File: src/rtl/demux2_pkg.sv
// Shared types and constants for the demux2 slice.
// Counter types are consumed only when DEMUX2_CNT_EN is defined.
`ifndef DEMUX2_PKG_SV
`define DEMUX2_PKG_SV

package demux2_pkg;
    localparam int CNT_W = 16;
    typedef logic [CNT_W-1:0] cnt_t;
    localparam cnt_t CNT_MAX = '1;
endpackage

`endif

File: src/rtl/demux2_out_slice.sv
// One-entry output register with full flag for a single demux channel.
// DEMUX2_CNT_EN adds a saturating count of completed output transfers.
`ifndef DEMUX2_OUT_SLICE_SV
`define DEMUX2_OUT_SLICE_SV

module demux2_out_slice
    import demux2_pkg::*;
#(
    parameter int n = 16
) (
    input  logic         clk,
    input  logic         rst_n,
    input  logic         load,
    input  logic [n-1:0] load_data,
    output logic         open,
    output logic [n-1:0] data,
    output logic         valid,
    input  logic         ready
`ifdef DEMUX2_CNT_EN
    ,
    output cnt_t         count
`endif
);

    logic full;
    logic xfer;

    assign open  = ~full | ready;
    assign xfer  = full & ready;
    assign valid = full;

    // A load takes priority over the drain so a simultaneous load and
    // transfer keeps the entry full with the new word.
    always_ff @(posedge clk or negedge rst_n) begin
        if (!rst_n) begin
            full <= 1'b0;
            data <= '0;
        end else if (load) begin
            full <= 1'b1;
            data <= load_data;
        end else if (xfer) begin
            full <= 1'b0;
        end
    end

`ifdef DEMUX2_CNT_EN
    always_ff @(posedge clk or negedge rst_n) begin
        if (!rst_n) begin
            count <= '0;
        end else if (xfer && (count != CNT_MAX)) begin
            count <= count + 1'b1;
        end
    end
`endif

endmodule

`endif

File: src/rtl/demux2_slice.sv
// Two-way valid/ready demultiplexer: in_select=1 routes to channel a, 0 to b.
// Build option DEMUX2_CNT_EN adds per-channel transfer counters a_count/b_count.
`ifndef DEMUX2_SLICE_SV
`define DEMUX2_SLICE_SV

module demux2_slice
    import demux2_pkg::*;
#(
    parameter int n = 16
) (
    input  logic         clk,
    input  logic         rst_n,
    input  logic [n-1:0] in_data,
    input  logic         in_valid,
    input  logic         in_select,
    output logic         in_ready,
    output logic [n-1:0] a_data,
    output logic         a_valid,
    input  logic         a_ready,
    output logic [n-1:0] b_data,
    output logic         b_valid,
    input  logic         b_ready
`ifdef DEMUX2_CNT_EN
    ,
    output cnt_t         a_count,
    output cnt_t         b_count
`endif
);

    logic open_a;
    logic open_b;
    logic load_a;
    logic load_b;

    // in_ready deliberately ignores in_valid so the source can sample it freely.
    assign in_ready = in_select ? open_a : open_b;
    assign load_a   = in_valid &  in_select & open_a;
    assign load_b   = in_valid & ~in_select & open_b;

    demux2_out_slice #(.n(n)) u_slice_a (
        .clk       (clk),
        .rst_n     (rst_n),
        .load      (load_a),
        .load_data (in_data),
        .open      (open_a),
        .data      (a_data),
        .valid     (a_valid),
        .ready     (a_ready)
`ifdef DEMUX2_CNT_EN
        ,
        .count     (a_count)
`endif
    );

    demux2_out_slice #(.n(n)) u_slice_b (
        .clk       (clk),
        .rst_n     (rst_n),
        .load      (load_b),
        .load_data (in_data),
        .open      (open_b),
        .data      (b_data),
        .valid     (b_valid),
        .ready     (b_ready)
`ifdef DEMUX2_CNT_EN
        ,
        .count     (b_count)
`endif
    );

endmodule

`endif

File: config.mk
export PLATFORM = ihp-sg13g2
export DESIGN_NAME = demux2_slice
export DESIGN_NICKNAME = d
export VERILOG_FILES = /design/src/rtl/demux2_pkg.sv /design/src/rtl/demux2_out_slice.sv /design/src/rtl/demux2_slice.sv
export SDC_FILE = /design/constraint.sdc
export NUM_CORES = 1
export LEC_CHECK = 0
export BUFFER_PORTS_ARGS = -buffer_cell sg13g2_buf_2
export CAP_MARGIN = 20
export CELL_PAD_IN_SITES_DETAIL_PLACEMENT = 0
export CELL_PAD_IN_SITES_GLOBAL_PLACEMENT = 1
export CORE_ASPECT_RATIO = 0.9
export CORE_MARGIN = 20
export CORE_UTILIZATION = 40
export DETAILED_ROUTE_END_ITERATION = 10
export GPL_TIMING_DRIVEN = 0
export PLACE_DENSITY = 0.79
export SLEW_MARGIN = 20
export SYNTH_ARGS = -nofsm -noshare
export SYNTH_HDL_FRONTEND = slang
export SYNTH_HIERARCHICAL = 1
export SYNTH_SLANG_ARGS = --single-unit
File: constraint.sdc
create_clock -name clk -period 1.2 [get_ports clk]
set_clock_uncertainty 0.2 [all_clocks]
set_input_delay 0.06 -clock clk [delete_from_list [all_inputs] [get_ports clk]]
set_output_delay 0.06 -clock clk [all_outputs]
set_load 0.03 [all_outputs]
# Word-level counts from Yosys, hierarchy flattened
# Cells that the tools add are included.
# totals
regBits	34
elab_cells	22
# op_classes
n_mux	5
bitwise_logic	11
n_reduce_logical	2
# ops
op	n
AND 1 bit	6
two-way mux 1 bit	5
nonzero test 2 bit	2
inverter 1 bit	3
bitwise OR 1 bit	2

# Depth between registers and ports, before layout
# Gate-level depths: netlist of run 1.
# logic_depth
depth_word	4
depth_mapped	6

# Modules after synthesis
# The synthesis of run 1 kept the hierarchy.
# by_module_without_submodules
mod	n_inst	cells_each	area_each_um2	seq_area_each_um2
demux2_out_slice	2	37	1244.7	832.8
demux2_slice	1	4	47.2	0.0

# Worst setup path before layout of run 1
# Ideal clock, no wire load.
# synth_timing
path_type	reg-to-reg
start	register u_slice_b.full (netlist: u_slice_b/valid)
end	register u_slice_b.data[10]
setup_time_ns	0.122
arrival_ns	0.844
required_time_ns	0.878
slack_ns	0.034
path_stages_with_launch	7
path_buffers	2
path_cell_list	dfrbpq_1 -> nand2b_1 -> nor2b_2 -> and2_1 -> buf_16 -> buf_16 -> mux2_1
# synth_between
elab_chain_cells	3
# synth_lines
item	line	rtl
start, declared	demux2_out_slice.sv:25	logic full;
start signal, assigned	demux2_out_slice.sv:36	full <= 1'b0;
start signal, assigned	demux2_out_slice.sv:39	full <= 1'b1;
start signal, assigned	demux2_out_slice.sv:42	full <= 1'b0;
inverter 1 bit	demux2_out_slice.sv:28	assign open = ~full | ready;
bitwise OR 1 bit	demux2_out_slice.sv:28	
via open_b	demux2_slice.sv:31	logic open_b;
AND 1 bit	demux2_slice.sv:38	assign load_b = in_valid & ~in_select & open_b;
via load_b	demux2_slice.sv:33	logic load_b;
end signal, assigned	demux2_out_slice.sv:40	data <= load_data;
end, declared	demux2_out_slice.sv:16	output logic [n-1:0] data,
# The timed path passes the listed nets, and every way through them passes these cells.
# A chain may end at the register's enable or synchronous reset.

# Worst setup path after layout of run 1
# layout_timing
start	register u_slice_b.full (netlist: u_slice_b/valid)
end	register u_slice_b.data[15]
# Same word-level chain as after synthesis.

==> impl_metrics.tcl, run 1 <==
set metrics [dict create \
    hold_path_class "input port to async pin" \
    hold_ws_ns 0.0383 \
    grt_antenna_before_repair 0 \
    area_growth_pct 43.7 \
    synth_cells 78 \
    synth_seq_cells 34 \
    ys.warnings.count 5 \
    drv_fanout 0 \
    cp-end-kind "register" \
    place_congestion 0.497 \
    synth.area.top_cells "dfrbpq_1 (66%), mux2_1 (13%), mux2_2 (11%)" \
    finalCritPeriodShare_pct 96.5 \
    power_uw 3040 \
    cts.sinks 34 \
    grt_pass1_vias 1048 \
    tightestPinTransition_ns 0.218 \
    min_period_ns 1.16 \
    cts_buffers 9 \
    row_count 19 \
    grt_use_total_pct 4.99 \
    firstDrtPassIters 4 \
    max_slew_margin_pct 91.3 \
    crit_required_ns 1.10 \
    grt_max_degree 9 \
    final_util_pct 60.8 \
    worstPathCellList "nand2b_1, nor2b_2, and2_2, buf_16, buf_4, mux2_2" \
    cp.arrival_ns 1.05 \
    fin_nets 196 \
    ys_seq_area_share_pct 65.7 \
    fillers 295 \
    via_per_inst 5.08 \
    clkSlewWorstSetupHoldPaths_ns 0.04 \
    die_x_um 124 \
    synthFlopType "dfrbpq_1" \
    finalHoldViolations 0 \
    yosys.area.top_type "dfrbpq_1" \
    taps 0 \
    wl_per_cell_um 28.4 \
    die_area_um2 14300 \
    ir_drop_mv 4.06 \
    fmax_ghz 0.864 \
    syn_area_um2 2540 \
    wl_metal3_um 1880 \
    grt_pass1_wl_um 7650 \
    avgSynthCellArea_um2 32.5 \
    drv_cap 0 \
    cts-root-buf "buf_4" \
    ant_nets 0 \
    diodes 0 \
    ys_types 9 \
    clk_latency_ns 0.21 \
    die_y_um 116 \
    metal4WireLength_um 29 \
    slew_violations 0 \
    drive_above_1_share_pct 50.0 \
    status "complete, no violations" \
    dp_hpwl_um 3910 \
    cts_buffer_depth 2 \
    wirelength_um 5060 \
    htreeDepth 3 \
    placeableCoreArea_um2 6000 \
    metal2_length_um 3150 \
    crit_type "register to register" \
    setup-violations-final 0 \
    synth_fp_nets 100 \
    power.density_nw_per_um2 834 \
    drtIter0Drc 17 \
    pin_count 57 \
    start_util_pct 42.3 \
    overflow 0 \
    routed-via-count 904 \
    crit_path_max_incr_delay_ns 0.19 \
    drc 0 \
    synth_commonest_cells "dfrbpq_1 (34), mux2_1 (18), mux2_2 (14)" \
    path_max_fanout 6 \
    cts_tree "built" \
    start_kind "register" \
    netlist.area_leader.share_pct 65.7 \
    yosys.cell_count.top_type "dfrbpq_1" \
    port_buffers 56 \
    critPathSlowestCell "mux2_2" \
    p_leak_uw 0.183 \
]
-- logic make-up (layout without fill, tap and decap cells) --
family | count (synthesis) | in the layout | share of synthesized area [%]
buffers and inverters | 4 | 104 | 7.15
AND/OR/NAND/NOR | 7 | 7 | 2.79
multiplexers | 32 | 32 | 23.9
flip-flops | 34 | 34 | 65.7
AO/OA/AOI/OAI | 1 | 1 | 0.501
-- final timing paths --
| path | start | endpoint | slack [ns] | cells past startpoint |
|---|---|---|---|---|
| hold / removal | rst_n | u_slice_a/data[13] | 0.04 | 2 |
| setup / recovery | u_slice_b/valid | u_slice_b/data[15] | 0.04 | 6 |
| setup reg to reg | u_slice_b/valid | u_slice_b/data[15] | 0.04 | 6 |
| max in group asynchronous | rst_n | u_slice_a/data[14] | 0.47 | 3 |
| hold reg to reg | u_slice_a/data[4] | u_slice_a/data[4] | 0.12 | 1 |
| min in group clk | in_valid | u_slice_b/data[14] | 0.04 | 4 |
-- layout make-up --
| class | count | area, um2 | share of cell area (%) |
|---|---|---|---|
| plain buffers | 4 | 181 | 4.98 |
| clock buffers | 9 | 131 | 3.58 |
| clock inverters | 6 | 32.7 | 0.896 |
| flip-flops and latches | 34 | 1670 | 45.7 |
| repair buffers | 85 | 943 | 25.9 |
| multi-input cells | 40 | 691 | 19.0 |
-- worst max-delay path: cells and delay by family (launching register included) --
| family | cells | cell delay, ns |
|---|---|---|
| buf+inv | 2 | 0.19 |
| flops | 1 | 0.18 |
| mux | 1 | 0.19 |
| simple gates | 3 | 0.29 |
-- per-layer routing --
layer / part of all wire [%] / global-route usage (%) / vias up
Metal3: 37 / 6.74 / 4
Metal1: - / - / 496
Metal4: 0.57 / 0 / 0
Metal2: 62 / 14.1 / 404
Metal5: 0 / 0 / -
-- cells in the final DEF (no fill, tap or decap), drive strengths merged --
master	n
dfrbpq	34
and2	1
a21o	1
buf	80
inv	6
dlygate4sd3	18
nand2b	4
nor2b	1
and3	1
mux2	32
-- sequential cells by signal, indices dropped and copies added (netlist names) --
register	cells
u_slice_a/data	16
u_slice_a/valid	1
u_slice_b/data	16
u_slice_b/valid	1
-- per-stage QoR --
stage / area, um2 / std cells / worst slack [ns] / TNS (ns)
2_1_floorplan: 2540 / 78 / 0.0337 / 0
3_3_place_gp: 3040 / 134 / 0.0874 / 0
3_5_place_dp: 3100 / 141 / -0.196 / -2.79
4_1_cts: 3590 / 176 / 0.0131 / 0
5_1_grt: 3650 / 178 / -0.000161 / -0.000161
6_report: 3650 / 178 / 0.0423 / 0
-- where the power goes --
group / internal (uW) / total (uW) / switching, uW
Sequential: 1760 / 1820 / 63.5
Clock: 289 / 557 / 267
Combinational: 328 / 659 / 332
-- repair_timing --
| item | in CTS | in global routing |
|---|---|---|
| resized for setup | 7 | 3 |
| setup buffers | 2 | 2 |
| endpoints found under the hold margin | 34 | 0 |
| pin swaps | 2 | 2 |
| setup endpoints to repair | 16 | 16 |
| hold buffers | 18 | 0 |
(Power assumes the default switching activity.)
==> run 2: changes to the inputs <==
--- a/config.mk
+++ b/config.mk
@@ -10,11 +10,11 @@
 export CELL_PAD_IN_SITES_DETAIL_PLACEMENT = 0
 export CELL_PAD_IN_SITES_GLOBAL_PLACEMENT = 1
 export CORE_ASPECT_RATIO = 0.9
-export CORE_MARGIN = 20
+export CORE_MARGIN = 18
 export CORE_UTILIZATION = 40
 export DETAILED_ROUTE_END_ITERATION = 10
 export GPL_TIMING_DRIVEN = 0
-export PLACE_DENSITY = 0.79
+export PLACE_DENSITY_LB_ADDON = 0.1
 export SLEW_MARGIN = 20
 export SYNTH_ARGS = -nofsm -noshare
 export SYNTH_HDL_FRONTEND = slang
==> run 2 against run 1 <==
Effect of this change: clock power up 0.9%; count of clock-buffer cells in the layout unchanged; setup slack better by 0.017 ns; largest power group unchanged; combinational power down 0.6%; total power about the same; critical endpoint is now u_slice_b/data[10]; non-clock buffer count unchanged; final cell count unchanged.
==> impl_metrics.tcl, run 2 (synthesized netlist as in run 1, its figures left out) <==
set metrics [dict create \
    status "complete, no violations" \
    crit_type "register to register" \
    cp.arrival_ns 1.05 \
    p_sw_share_pct 21.8 \
    fmax_ghz 0.876 \
    placed_cell_area_um2 3100 \
    timing.rr.start "u_slice_b/valid" \
    cts_buffers 9 \
    whs_endpoint "u_slice_a/data[0]" \
    drv_cap 0 \
    slew_violations 0 \
    critPathSlowestCell "dfrbpq_1" \
    drtIter0Drc 36 \
    placeableCoreArea_um2 6000 \
    r2r_cells 7 \
    tns_ns 0 \
    taps 0 \
    p_int_uw 2380 \
    die_area_um2 13400 \
    ir_drop_mv 3.62 \
    r2r-end "u_slice_b/data[10]" \
    fillers 287 \
    row_count 19 \
    overflow 0 \
    largest_registers "u_slice_a/data: 16 flops, u_slice_b/data: 16 flops" \
    via_per_inst 5.15 \
    drc 0 \
    hold_ws_ns 0.0406 \
    cts_buffer_depth 2 \
    cts.sinks 34 \
    crit_required_ns 1.11 \
    htreeDepth 3 \
    area_growth_pct 44.4 \
    drv_fanout 0 \
    crit_path_frequent_cell "buf_16" \
    wl_per_cell_um 27.5 \
    power_uw 3040 \
    layout_commonest_cell "buf_2" \
    clkPwrFrac_pct 18.5 \
    tightestPinTransition_ns 0.234 \
    path_max_fanout 8 \
    reg2reg_slack_ns 0.06 \
    finalCritPeriodShare_pct 95.1 \
    dp_hpwl_um 3580 \
    grt_antenna_before_repair 0 \
    place_congestion 0.505 \
    power.density_nw_per_um2 831 \
    cts-root-buf "buf_4" \
    die_x_um 120 \
    routed-via-count 916 \
    cp-end-kind "register" \
    min_period_ns 1.14 \
    start_util_pct 42.3 \
    firstDrtPassIters 3 \
    pin_count 57 \
    p_leak_uw 0.184 \
    diodes 0 \
    hold_depth 4 \
    die_y_um 112 \
    port_buffers 56 \
    crit_path_max_incr_delay_ns 0.18 \
    hold_path_class "input port to register" \
    fin_nets 196 \
    worstPathCellList "nand2b_1, nor2b_2, and2_2, buf_16, buf_16, buf_16, mux2_1" \
    stdcell_area_um2 3660 \
    hp-start "in_valid" \
    setup-violations-final 0 \
    p_seq_share_pct 60.0 \
    metal2_length_um 2640 \
    clkSlewWorstSetupHoldPaths_ns 0.04 \
    finalHoldViolations 0 \
    start_kind "register" \
    clk_latency_ns 0.22 \
    wl_metal3_um 2250 \
    grt_pass1_vias 1094 \
    grt_max_degree 9 \
    metal4WireLength_um 3 \
    cts_tree "built" \
    wirelength_um 4900 \
    grt_pass1_wl_um 7460 \
    power_frac_comb_pct 21.5 \
    ant_nets 0 \
    p_switching_uw 662 \
    drive_above_1_share_pct 50.0 \
    max_slew_margin_pct 90.7 \
    rsz0062_at_grt "false" \
    grt_use_total_pct 5.46 \
    final_cell_mix "buf_2 (56), dfrbpq_1 (34), dlygate4sd3_1 (19)" \
]
run 2: metal layers:
metal | global-route usage (%) | share of wire (%)
Metal5 | 0 | 0
Metal4 | 0 | 0.061
Metal3 | 9.53 | 46
Metal2 | 12.6 | 54
run 2: layout make-up:
type	count	area, um2	area share (%)
buffer	4	181	4.95
clock buffer	9	131	3.57
clock inverter	6	32.7	0.892
multi-input combinational	40	691	18.9
sequential	34	1670	45.5
timing repair buffer	85	962	26.3
run 2: power by group through the flow:
| stage | logic [uW] | registers (uW) | clock network (uW) |
|---|---|---|---|
| 2_1_floorplan | 187 | 2020 | 0 |
| 3_3_place_gp | 596 | 1830 | 0 |
| 3_5_place_dp | 605 | 1840 | 0 |
| 4_1_cts | 651 | 1830 | 582 |
| 5_1_grt | 696 | 1840 | 625 |
| 6_report | 655 | 1830 | 562 |
run 2: stage by stage:
step                      setup WS, ns  cells  utilization (%)
after floorplan                 0.0337     78                -
after global placement          0.0857    134             50.8
after detailed placement        -0.197    141             51.6
after CTS                       0.0117    175             59.9
after global routing           0.00119    178             61.1
final                           0.0589    178             61.1
run 2: how the worst max path moves through the flow:
stage,end,start,slack (ns),cells past startpoint
after floorplan,u_slice_b/data[10],u_slice_b/valid,0.03,6
after global placement,u_slice_b/data[5],u_slice_b/valid,0.09,6
after detailed placement,u_slice_b/data[3],u_slice_b/valid,-0.20,7
after CTS,u_slice_a/data[6],u_slice_a/valid,0.01,6
after global routing,u_slice_b/data[10],u_slice_b/valid,0.001,7
final,u_slice_b/data[10],u_slice_b/valid,0.06,7
run 2: repair_timing:
action | in CTS | in global routing
hold buffers | 19 | 0
setup endpoints to repair | 16 | 16
endpoints found under the hold margin | 38 | 0
setup buffers | 0 | 3
pin swaps | 1 | 2
gates resized for setup | 7 | 2
run 2: critical path, delay by kind of cell (launching register included):
family | cells | cell delay (ns)
and+or+nand+nor | 3 | 0.29
buffers and inverters | 3 | 0.21
DFF | 1 | 0.18
muxes | 1 | 0.15
==> run 3: changes to the inputs <==
--- a/config.mk
+++ b/config.mk
@@ -7,14 +7,12 @@
 export LEC_CHECK = 0
 export BUFFER_PORTS_ARGS = -buffer_cell sg13g2_buf_2
 export CAP_MARGIN = 20
-export CELL_PAD_IN_SITES_DETAIL_PLACEMENT = 0
-export CELL_PAD_IN_SITES_GLOBAL_PLACEMENT = 1
 export CORE_ASPECT_RATIO = 0.9
 export CORE_MARGIN = 18
 export CORE_UTILIZATION = 40
 export DETAILED_ROUTE_END_ITERATION = 10
 export GPL_TIMING_DRIVEN = 0
-export PLACE_DENSITY_LB_ADDON = 0.1
+export PLACE_DENSITY = 0.66
 export SLEW_MARGIN = 20
 export SYNTH_ARGS = -nofsm -noshare
 export SYNTH_HDL_FRONTEND = slang
==> run 3 against run 2 <==
Effect of this change: global-route usage fell by 0.054 points; critical path depth did not move; final cell count unchanged; clock power rose by 0.9%; sequential share of layout area rose by 0.20 points; non-clock buffer count is the same; first-iteration DRC count is 28% lower; register-to-register slack worse by 0.02 ns; sequential power about the same; hold slack got worse by 0.029 ns; total power about the same; combinational power hardly changed.
==> impl_metrics.tcl, run 3 (synthesized netlist as in run 1, its figures left out) <==
set metrics [dict create \
    wirelength_um 5000 \
    power.density_nw_per_um2 835 \
    drv_cap 0 \
    grt_pass1_wl_um 7520 \
    cp-end-kind "register" \
    cp.arrival_ns 1.06 \
    ir_drop_mv 4.48 \
    routed-via-count 923 \
    taps 0 \
    start_kind "register" \
    cts_buffers 9 \
    crit_type "register to register" \
    clk_latency_ns 0.22 \
    grt_pass1_vias 1041 \
    cts_buffer_depth 2 \
    placeableCoreArea_um2 6000 \
    placed_cell_area_um2 3100 \
    firstDrtPassIters 4 \
    max_slew_margin_pct 90.8 \
    die_area_um2 13400 \
    final_cell_mix "buf_2 (57), dfrbpq_1 (34), dlygate4sd3_1 (18), mux2_1 (18), mux2_2 (14)" \
    drtIter0Drc 26 \
    cts-root-buf "buf_4" \
    grt_antenna_before_repair 0 \
    drc 0 \
    fmax_ghz 0.859 \
    finalHoldViolations 0 \
    via_per_inst 5.19 \
    metal4WireLength_um 9 \
    port_buffers 56 \
    overflow 0 \
    clkSlewWorstSetupHoldPaths_ns 0.04 \
    rsz0062_at_grt "true" \
    die_x_um 120 \
    path_max_fanout 8 \
    crit_required_ns 1.10 \
    setup-violations-final 0 \
    cts.sinks 34 \
    slew_violations 0 \
    wl_per_cell_um 28.1 \
    fin_nets 196 \
    dp_hpwl_um 3720 \
    pin_count 57 \
    diodes 0 \
    area_growth_pct 43.8 \
    grt_use_total_pct 5.40 \
    wl_metal3_um 1910 \
    metal2_length_um 3080 \
    finalCritPeriodShare_pct 97.0 \
    largest_registers "u_slice_a/data: 16 flops, u_slice_b/data: 16 flops" \
    cts_tree "built" \
    drv_fanout 0 \
    stdcell_area_um2 3650 \
    tightestPinTransition_ns 0.232 \
    hold_path_class "input port to async pin" \
    layout_commonest_cell "buf_2" \
    ant_nets 0 \
    p_leak_uw 0.181 \
    status "complete, no violations" \
    die_y_um 112 \
    place_congestion 0.491 \
    htreeDepth 3 \
    fillers 301 \
    grt_max_degree 9 \
    row_count 19 \
    final_util_pct 60.8 \
    start_util_pct 42.3 \
    drive_above_1_share_pct 50.6 \
    min_period_ns 1.16 \
]
run 3: layer usage:
layer	vias up	track usage (%)	part of all wire, %
Metal4	0	0	0.18
Metal5	-	0	0
Metal1	497	-	-
Metal3	2	7.35	38
Metal2	424	15.2	62
run 3: through the flow:
stage               setup TNS, ns  total power, uW  setup slack [ns]  std cells  hold WS [ns]
detailed placement          -3.01             2450            -0.204        141        0.0611
global route              -0.0163             3160          -0.00977        178        0.0194
floorplan                       0             2200            0.0337         78       -0.0430
global placement                0             2430            0.0904        134        0.0566
finish                          0             3050            0.0359        178        0.0117
CTS                             0             3060            0.0172        174        0.0168
run 3: report_power, final:
part / internal (uW) / total, uW / switching [uW]
Sequential: 1760 / 1820 / 63.3
Clock: 289 / 567 / 277
Combinational: 328 / 654 / 326
run 3: repair_timing:
action | CTS | global route
setup buffers | 0 | 4
gates resized for setup | 8 | 3
pin swaps | 2 | 1
hold buffers | 18 | 0
endpoints found under the setup margin | 16 | 8
endpoints found under the hold margin | 34 | 0
run 3: worst max-delay path, cell delays in order, from the launching register on:
cell and delay [ns]:
dfrbpq_1 0.18, nand2b_1 0.05, nor2b_2 0.11, and2_2 0.14, buf_16 0.08, buf_16 0.06
buf_16 0.07, mux2_1 0.15
run 3: path summary, 6_finish.rpt:
kind	depth (start not counted)	endpoint	startpoint	slack (ns)
min in group clk	5	u_slice_b/valid	in_valid	0.06
max in group asynchronous	4	u_slice_a/data[9]	rst_n	0.22
setup / recovery	7	u_slice_b/data[10]	u_slice_b/valid	0.04
hold reg to reg	1	u_slice_a/data[8]	u_slice_a/data[8]	0.12
setup reg to reg	7	u_slice_b/data[10]	u_slice_b/valid	0.04
hold / removal	2	u_slice_b/data[1]	rst_n	0.01
run 3: layout make-up:
class / instances / area (um2) / share of cell area [%]
buffer: 4 / 181 / 4.98
timing repair buffer: 85 / 945 / 25.9
sequential: 34 / 1670 / 45.7
clock buffer: 9 / 131 / 3.58
clock inverter: 6 / 32.7 / 0.896
multi-input combinational: 40 / 691 / 19.0
